### src/rtl/ahb_slave_if.sv
// AHB-side front end of the AHB-to-APB bridge: transfer qualification, slave decode, 2-deep pipeline.
// Define AHB_ERR_RESP_EN to build the two-cycle ERROR response FSM; otherwise illegal transfers are dropped.
module ahb_slave_if #(
  parameter logic [31:0] SLV0_BASE   = 32'h8000_0000,
  parameter logic [31:0] SLV1_BASE   = 32'h8400_0000,
  parameter logic [31:0] SLV2_BASE   = 32'h8800_0000,
  parameter int          REGION_LOG2 = 26
) (
  input  logic        hclk,
  input  logic        hresetn,
  input  logic        hreadyin,
  input  logic [1:0]  htrans,
  input  logic [2:0]  hsize,
  input  logic        hwrite,
  input  logic [31:0] haddr,
  input  logic [31:0] hwdata,
  input  logic [31:0] prdata,
  input  logic        hr_readyout,
  output logic        valid,
  output logic [2:0]  temp_sel,
  output logic [31:0] haddr1,
  output logic [31:0] haddr2,
  output logic [31:0] hwdata1,
  output logic [31:0] hwdata2,
  output logic        hwrite_reg1,
  output logic        hwrite_reg2,
  output logic [31:0] hrdata,
  output logic [1:0]  hresp,
  output logic        hreadyout
);

  logic active;
  logic bad;

  assign active = htrans[1];
  assign hrdata = prdata;

  always_comb begin
    temp_sel = 3'b000;
    if (haddr[31:REGION_LOG2] == SLV0_BASE[31:REGION_LOG2])
      temp_sel = 3'b001;
    else if (haddr[31:REGION_LOG2] == SLV1_BASE[31:REGION_LOG2])
      temp_sel = 3'b010;
    else if (haddr[31:REGION_LOG2] == SLV2_BASE[31:REGION_LOG2])
      temp_sel = 3'b100;
  end

  // Unmapped address, oversize transfer, or size/alignment mismatch.
  always_comb begin
    bad = 1'b0;
    if (temp_sel == 3'b000)
      bad = 1'b1;
    if (hsize > 3'b010)
      bad = 1'b1;
    if ((hsize == 3'b010) && (haddr[1:0] != 2'b00))
      bad = 1'b1;
    if ((hsize == 3'b001) && haddr[0])
      bad = 1'b1;
  end

  // Stages advance on every accepted bus cycle, independent of valid.
  always_ff @(posedge hclk or negedge hresetn) begin
    if (!hresetn) begin
      haddr1      <= '0;
      haddr2      <= '0;
      hwdata1     <= '0;
      hwdata2     <= '0;
      hwrite_reg1 <= 1'b0;
      hwrite_reg2 <= 1'b0;
    end else if (hreadyin) begin
      haddr1      <= haddr;
      haddr2      <= haddr1;
      hwdata1     <= hwdata;
      hwdata2     <= hwdata1;
      hwrite_reg1 <= hwrite;
      hwrite_reg2 <= hwrite_reg1;
    end
  end

`ifdef AHB_ERR_RESP_EN
  // state   | meaning
  // OK_ST   | normal operation, ready follows the APB controller
  // ERR1_ST | first ERROR cycle, bus stalled
  // ERR2_ST | second ERROR cycle, bus released; next address phase accepted
  typedef enum logic [1:0] {OK_ST, ERR1_ST, ERR2_ST} state_t;
  state_t state, state_next;

  always_ff @(posedge hclk or negedge hresetn) begin
    if (!hresetn) state <= OK_ST;
    else          state <= state_next;
  end

  always_comb begin
    state_next = state;
    case (state)
      OK_ST:   if (hreadyin && active && bad) state_next = ERR1_ST;
      ERR1_ST: state_next = ERR2_ST;
      ERR2_ST: state_next = (hreadyin && active && bad) ? ERR1_ST : OK_ST;
      default: state_next = OK_ST;
    endcase
  end

  always_comb begin
    hresp     = 2'b00;
    hreadyout = hr_readyout;
    case (state)
      ERR1_ST: begin hresp = 2'b01; hreadyout = 1'b0; end
      ERR2_ST: begin hresp = 2'b01; hreadyout = 1'b1; end
      default: begin hresp = 2'b00; hreadyout = hr_readyout; end
    endcase
  end

  assign valid = hreadyin & active & ~bad & (state != ERR1_ST);
`else
  assign hresp     = 2'b00;
  assign hreadyout = hr_readyout;
  assign valid     = hreadyin & active & ~bad;
`endif

endmodule

### config.mk
export PLATFORM = ihp-sg13g2
export DESIGN_NAME = ahb_slave_if
export DESIGN_NICKNAME = d
export VERILOG_FILES = /design/src/rtl/ahb_slave_if.sv
export SDC_FILE = /design/constraint.sdc
export NUM_CORES = 1
export LEC_CHECK = 0
export BUFFER_PORTS_ARGS = -buffer_cell sg13g2_buf_2
export CORE_MARGIN = 20
export CORE_UTILIZATION = 50
export CTS_BUF_LIST = sg13g2_buf_4 sg13g2_buf_8
export CTS_CLUSTER_DIAMETER = 80
export DETAILED_ROUTE_END_ITERATION = 16
export PLACE_DENSITY = 0.84
export SYNTH_ARGS = -nofsm -noshare
export SYNTH_HDL_FRONTEND = slang
export SYNTH_SLANG_ARGS = --single-unit
### constraint.sdc
create_clock -name hclk -period 1 [get_ports hclk]
set_input_delay 0.05 -clock hclk [delete_from_list [all_inputs] [get_ports hclk]]
set_output_delay 0.05 -clock hclk [all_outputs]
set_load 0.03 [all_outputs]
==> results.txt, run 1 <==
largest family of logic cells by synthesized area - multiplexers
flops & latches, synth - 130
post-DR wirelength/cell - 36.3 um
Max Slew Vio Count - 0
area delta synth->final - 39.0%
fin crit period - 0.928 ns
HP Class - input pin to register
commonest non-fill, non-tap cell in the layout - buf_2
part of the Yosys area used for sequential elements - 67.3%
global-route wire length before repair - 33.8 mm
Avg Cell Area, Syn - 29.1 um2
WS Path Type - input pin to output pin
Cell Area, Synth - 9460 um2
core area - 18200 um2
Via Count - 3719
GR Util Metal3 - 13.9%
Total GRT Usage - 9.73%
most frequent cells in the layout - 215 x buf_2, 130 x dfrbpq_1, 129 x mux2_1
WP data required - 0.95 ns
n_diodes - 0
CTS tree - done
die footprint - 31500 um2
Final Skew - 0.0105 ns
GRT Metal4 Usage - 0.362%
leading area contributor after synthesis - dfrbpq_1
Metal2 global-route usage - 26.2%
gr ovfl total - 0
gpl congestion - 0.586
setup TNS - 0 ns
Longest Clk Path Bufs - 3
Die Ht - 178 um
outcome - finished with violations
PnR worst setup slack - 0.0721 ns
max-fanout violation count - 1
DRT antenna net count - 0
relative slew slack - 90.0%
Peak VDD IR - 0.00955 V
failing checks - max-fanout violations
Synth Warn # - 1
initial cell density of the core - 52.1%
share of Yosys cell area claimed by the top area cell type - 67.3%
Worst Path Arrival - 0.88 ns
vias per cell - 5.77
Setup crit start kind - input pin
Pwr Density - 1060 nW/um2
drt first pass iters - 4
fillcell total - 689
n_taps - 0
final setup fails - 0
Synth cell types - 17
Crit. End Element - output pin
Top Usage Layer GRT - Metal2
Total Wirelength - 23.4 mm
Tcrit/Tclk final - 92.8%
Placed Area - 11200 um2
hold path cells - 2
CTS root buffer - buf_4
number of global-route vias before repair - 4084
TritonCTS Buffers - 49
synth top area cells - dfrbpq_1 67%, mux2_1 25%, buf_1 2.7%
Tot Pwr - 13.9 mW
Worst Max-Slew Pin Slew - 0.250 ns
Post-CTS Setup Bufs - 0
clock slew seen by the registers of the worst setup and hold paths - 0.03 ns
Worst-Skew Late Latency - 0.42 ns
post-DP HPWL - 16.1 mm
largest net degree at the start of global routing - 17
I/O pin count - 275
Fin. Hold Viols - 0
total clock sinks - 130
H-Tree Depth - 5
CP Max Fanout - 4
# port buffers - 205
DRC violation count after routing - 0
area fraction in compound gates after synthesis - 0.192%
share of layout cells above drive strength 1 - 42.7%
leakage power - 450 nW
R2R depth - 1
DRT iter0 DRCs - 138
RSZ-0062 raised after global routing - no
fin nets - 750
Post-Syn Instances - 325
multiplexer share of the synthesized area - 24.9%
Rows - 35
Setup WS pre-CTS - -0.0362 ns
fmax - 1080 MHz
design area - 13200 um2
xor/xnor share of the synthesized area - 0%
Simple-Gate Fraction of Synth Area - 0.959%
initial antenna violation count - 0
Die X - 178 um
max_cap viols - 0
[what timing repair did]
| action | in CTS | in global routing |
|---|---|---|
| endpoints found under the hold margin | 75 | 0 |
| resized for setup | 0 | 2 |
| hold buffers | 67 | 0 |
| setup endpoints to repair | 0 | 1 |
[logic make-up (layout without fill, tap and decap cells)]
family / Yosys count / after routing
other cells: 1 / 2
buf+inv: 54 / 372
compound gates: 2 / 2
simple gates: 8 / 8
mux: 130 / 130
flops: 130 / 130
[worst max-delay path, stage by stage]
cell	delay, ns
dlygate4sd3_1	0.36
buf_2	0.10
inv_1	0.05
nor2_1	0.04
nor4_2	0.13
buf_2	0.15
[state kept, by name, indices dropped and copies added (netlist names)]
signal / flops
haddr1: 32
haddr2: 32
hwdata1: 32
hwdata2: 32
hwrite_reg1: 1
hwrite_reg2: 1
[final cells by class]
| class | count | area (um2) | area share, % |
|---|---|---|---|
| multi-input cells | 140 | 2470 | 18.8 |
| tie cells | 2 | 14.5 | 0.110 |
| clock buffers | 49 | 856 | 6.51 |
| clock inverters | 2 | 10.9 | 0.0828 |
| inverters | 4 | 23.6 | 0.179 |
| flip-flops and latches | 130 | 6370 | 48.4 |
| repair buffers | 317 | 3410 | 25.9 |
[Yosys cell counts (all sizes together)]
cell	n
or4	1
o21ai	1
mux2	130
nor2	2
nor4	1
dfrbpq	130
inv	4
buf	50
nor3	3
nand3b	1
tielo	1
a21oi	1
[per-stage QoR]
step / hold slack, ns / utilization (%) / instances
after floorplan: 0.147 / - / 326
final: 0.0242 / 72.4 / 644
after global routing: 0.00986 / 72.4 / 644
after detailed placement: 0.100 / 61.7 / 528
after global placement: 0.100 / 61.6 / 525
after CTS: 0.0296 / 72.5 / 646
[metal layers]
metal / up-vias / wire length (um)
Metal1: 1859 / -
Metal4: 6 / 573
Metal5: - / 32
Metal2: 1763 / 13100
Metal3: 91 / 9610
[final timing paths]
| check | to | start | slack (ns) |
|---|---|---|---|
| hold reg to reg | hwdata2[12] | hwdata2[12] | 0.32 |
| max in group asynchronous | haddr1[27] | hresetn | 0.24 |
| setup / recovery | valid | haddr[27] | 0.07 |
| setup reg to reg | hwdata2[19] | hwdata1[19] | 0.51 |
| hold / removal | haddr1[0] | haddr[0] | 0.02 |
| min in group asynchronous | hwdata2[21] | hresetn | 0.27 |
[where the power goes]
part	total, mW	switching [mW]	internal, mW
clock network	3.88	1.51	2.38
registers	7.94	0.275	7.67
logic	2.08	1.13	0.947
(Power assumes the default switching activity.)
==> run 2, diff against run 1 <==
--- a/config.mk
+++ b/config.mk
@@ -11,7 +11,8 @@
 export CTS_BUF_LIST = sg13g2_buf_4 sg13g2_buf_8
 export CTS_CLUSTER_DIAMETER = 80
 export DETAILED_ROUTE_END_ITERATION = 16
-export PLACE_DENSITY = 0.84
+export PLACE_DENSITY = 0.86
+export SETUP_SLACK_MARGIN = 0.1
 export SYNTH_ARGS = -nofsm -noshare
 export SYNTH_HDL_FRONTEND = slang
 export SYNTH_SLANG_ARGS = --single-unit
==> results.txt, run 2 (synthesized netlist as in run 1, its figures left out) <==
outcome - finished with violations
failing checks - max-fanout violations
CP Buf/Inv Count - 1
post-DR wirelength/cell - 35.6 um
FF/Latch Area - 6370 um2
Placed Area - 11200 um2
total clock sinks - 130
CP Cell Sequence - buf_2
leakage power - 457 nW
die footprint - 31500 um2
Critical Path Stages - 1
CP max stage delay - 0.22 ns
max_cap viols - 0
post-DP HPWL - 16.3 mm
delay-heaviest family, CP - flip-flops
DRT antenna net count - 0
Worst-Skew Late Latency - 0.42 ns
fillcell total - 650
Tcrit/Tclk final - 83.3%
global-route wire length before repair - 33.5 mm
final setup fails - 0
fmax - 1200 MHz
drt first pass iters - 4
Peak VDD IR - 0.0104 V
Crit. End Element - output pin
initial cell density of the core - 52.1%
Total Wirelength - 23.1 mm
n_taps - 0
relative slew slack - 90.8%
Final Hold Slack - 0.0313 ns
area of the multi-input gates - 2470 um2
Die X - 178 um
CTS root buffer - buf_4
Setup crit start kind - register
commonest non-fill, non-tap cell in the layout - buf_2
DRC violation count after routing - 0
R2R depth - 1
TritonCTS Buffers - 49
setup TNS - 0 ns
Longest Clk Path Bufs - 3
Fin. Hold Viols - 0
core area - 18200 um2
largest net degree at the start of global routing - 17
Post-CTS Setup Bufs - 0
design area - 13200 um2
Final Skew - 0.00662 ns
Via Count - 3696
fin crit period - 0.833 ns
n_diodes - 0
Die Ht - 178 um
# port buffers - 205
hold path cells - 3
CP Max Fanout - 3
max-fanout violation count - 1
Rows - 35
number of global-route vias before repair - 4044
CP max stage cell - dfrbpq_1
Total GRT Usage - 9.76%
area delta synth->final - 39.2%
WP data required - 0.95 ns
WS Path Type - register to output pin
fin nets - 754
most frequent cells in the layout - 220 x buf_2, 129 x mux2_1, 127 x dfrbpq_1
H-Tree Depth - 5
share of layout cells above drive strength 1 - 43.7%
gr ovfl total - 0
Worst Max-Slew Pin Slew - 0.230 ns
CTS tree - done
DRT iter0 DRCs - 181
initial antenna violation count - 0
Worst Path Arrival - 0.78 ns
Pwr Density - 1050 nW/um2
gpl congestion - 0.587
Max Slew Vio Count - 0
HP Class - input pin to register
vias per cell - 5.70
clock slew seen by the registers of the worst setup and hold paths - 0.04 ns
I/O pin count - 275
RSZ-0062 raised after global routing - no
==> run 2: worst paths after layout <==
| check | from | slack (ns) | end |
|---|---|---|---|
| setup / recovery | haddr1[5] | 0.17 | haddr1[5] |
| hold / removal | hreadyin | 0.03 | haddr1[29] |
| setup reg to reg | hwdata1[19] | 0.52 | hwdata1[19] |
| hold reg to reg | hwdata2[18] | 0.32 | hwdata2[18] |
| max in group asynchronous | hresetn | 0.19 | hwdata1[14] |
| min in group asynchronous | hresetn | 0.28 | haddr1[9] |
==> run 2: report_power, final <==
group / total [mW] / internal [mW] / switching, mW
logic: 2.07 / 0.950 / 1.12
registers: 7.95 / 7.67 / 0.279
clock network: 3.87 / 2.38 / 1.50
==> run 2: per-layer routing <==
| metal | global-route usage [%] | wire length [um] | vias up |
|---|---|---|---|
| Metal5 | 0 | 0 | - |
| Metal4 | 0.290 | 426 | 0 |
| Metal3 | 14.0 | 9560 | 84 |
| Metal2 | 26.2 | 13100 | 1756 |
| Metal1 | - | - | 1856 |
==> run 2: cell type report <==
class | instances | share of cell area (%)
multi-input cells | 140 | 18.7
clock inverters | 2 | 0.0827
repair buffers | 321 | 26.0
flip-flops and latches | 130 | 48.4
tie cells | 2 | 0.110
clock buffers | 49 | 6.50
inverters | 4 | 0.179
==> run 2: timing repair <==
action / in CTS / in global routing
gates resized for setup: 0 / 6
endpoints found under the hold margin: 68 / 1
hold buffers: 66 / 1
endpoints found under the setup margin: 0 / 3
==> run 2: per-stage QoR <==
step / std cells / utilization (%) / power, mW / setup slack, ns
global placement: 529 / 61.6 / 9.82 / 0.180
global route: 648 / 72.5 / 14.4 / 0.102
floorplan: 326 / - / 9.13 / 0.315
detailed placement: 530 / 61.6 / 9.89 / 0.128
finish: 648 / 72.5 / 13.9 / 0.167
CTS: 647 / 72.3 / 13.9 / 0.151
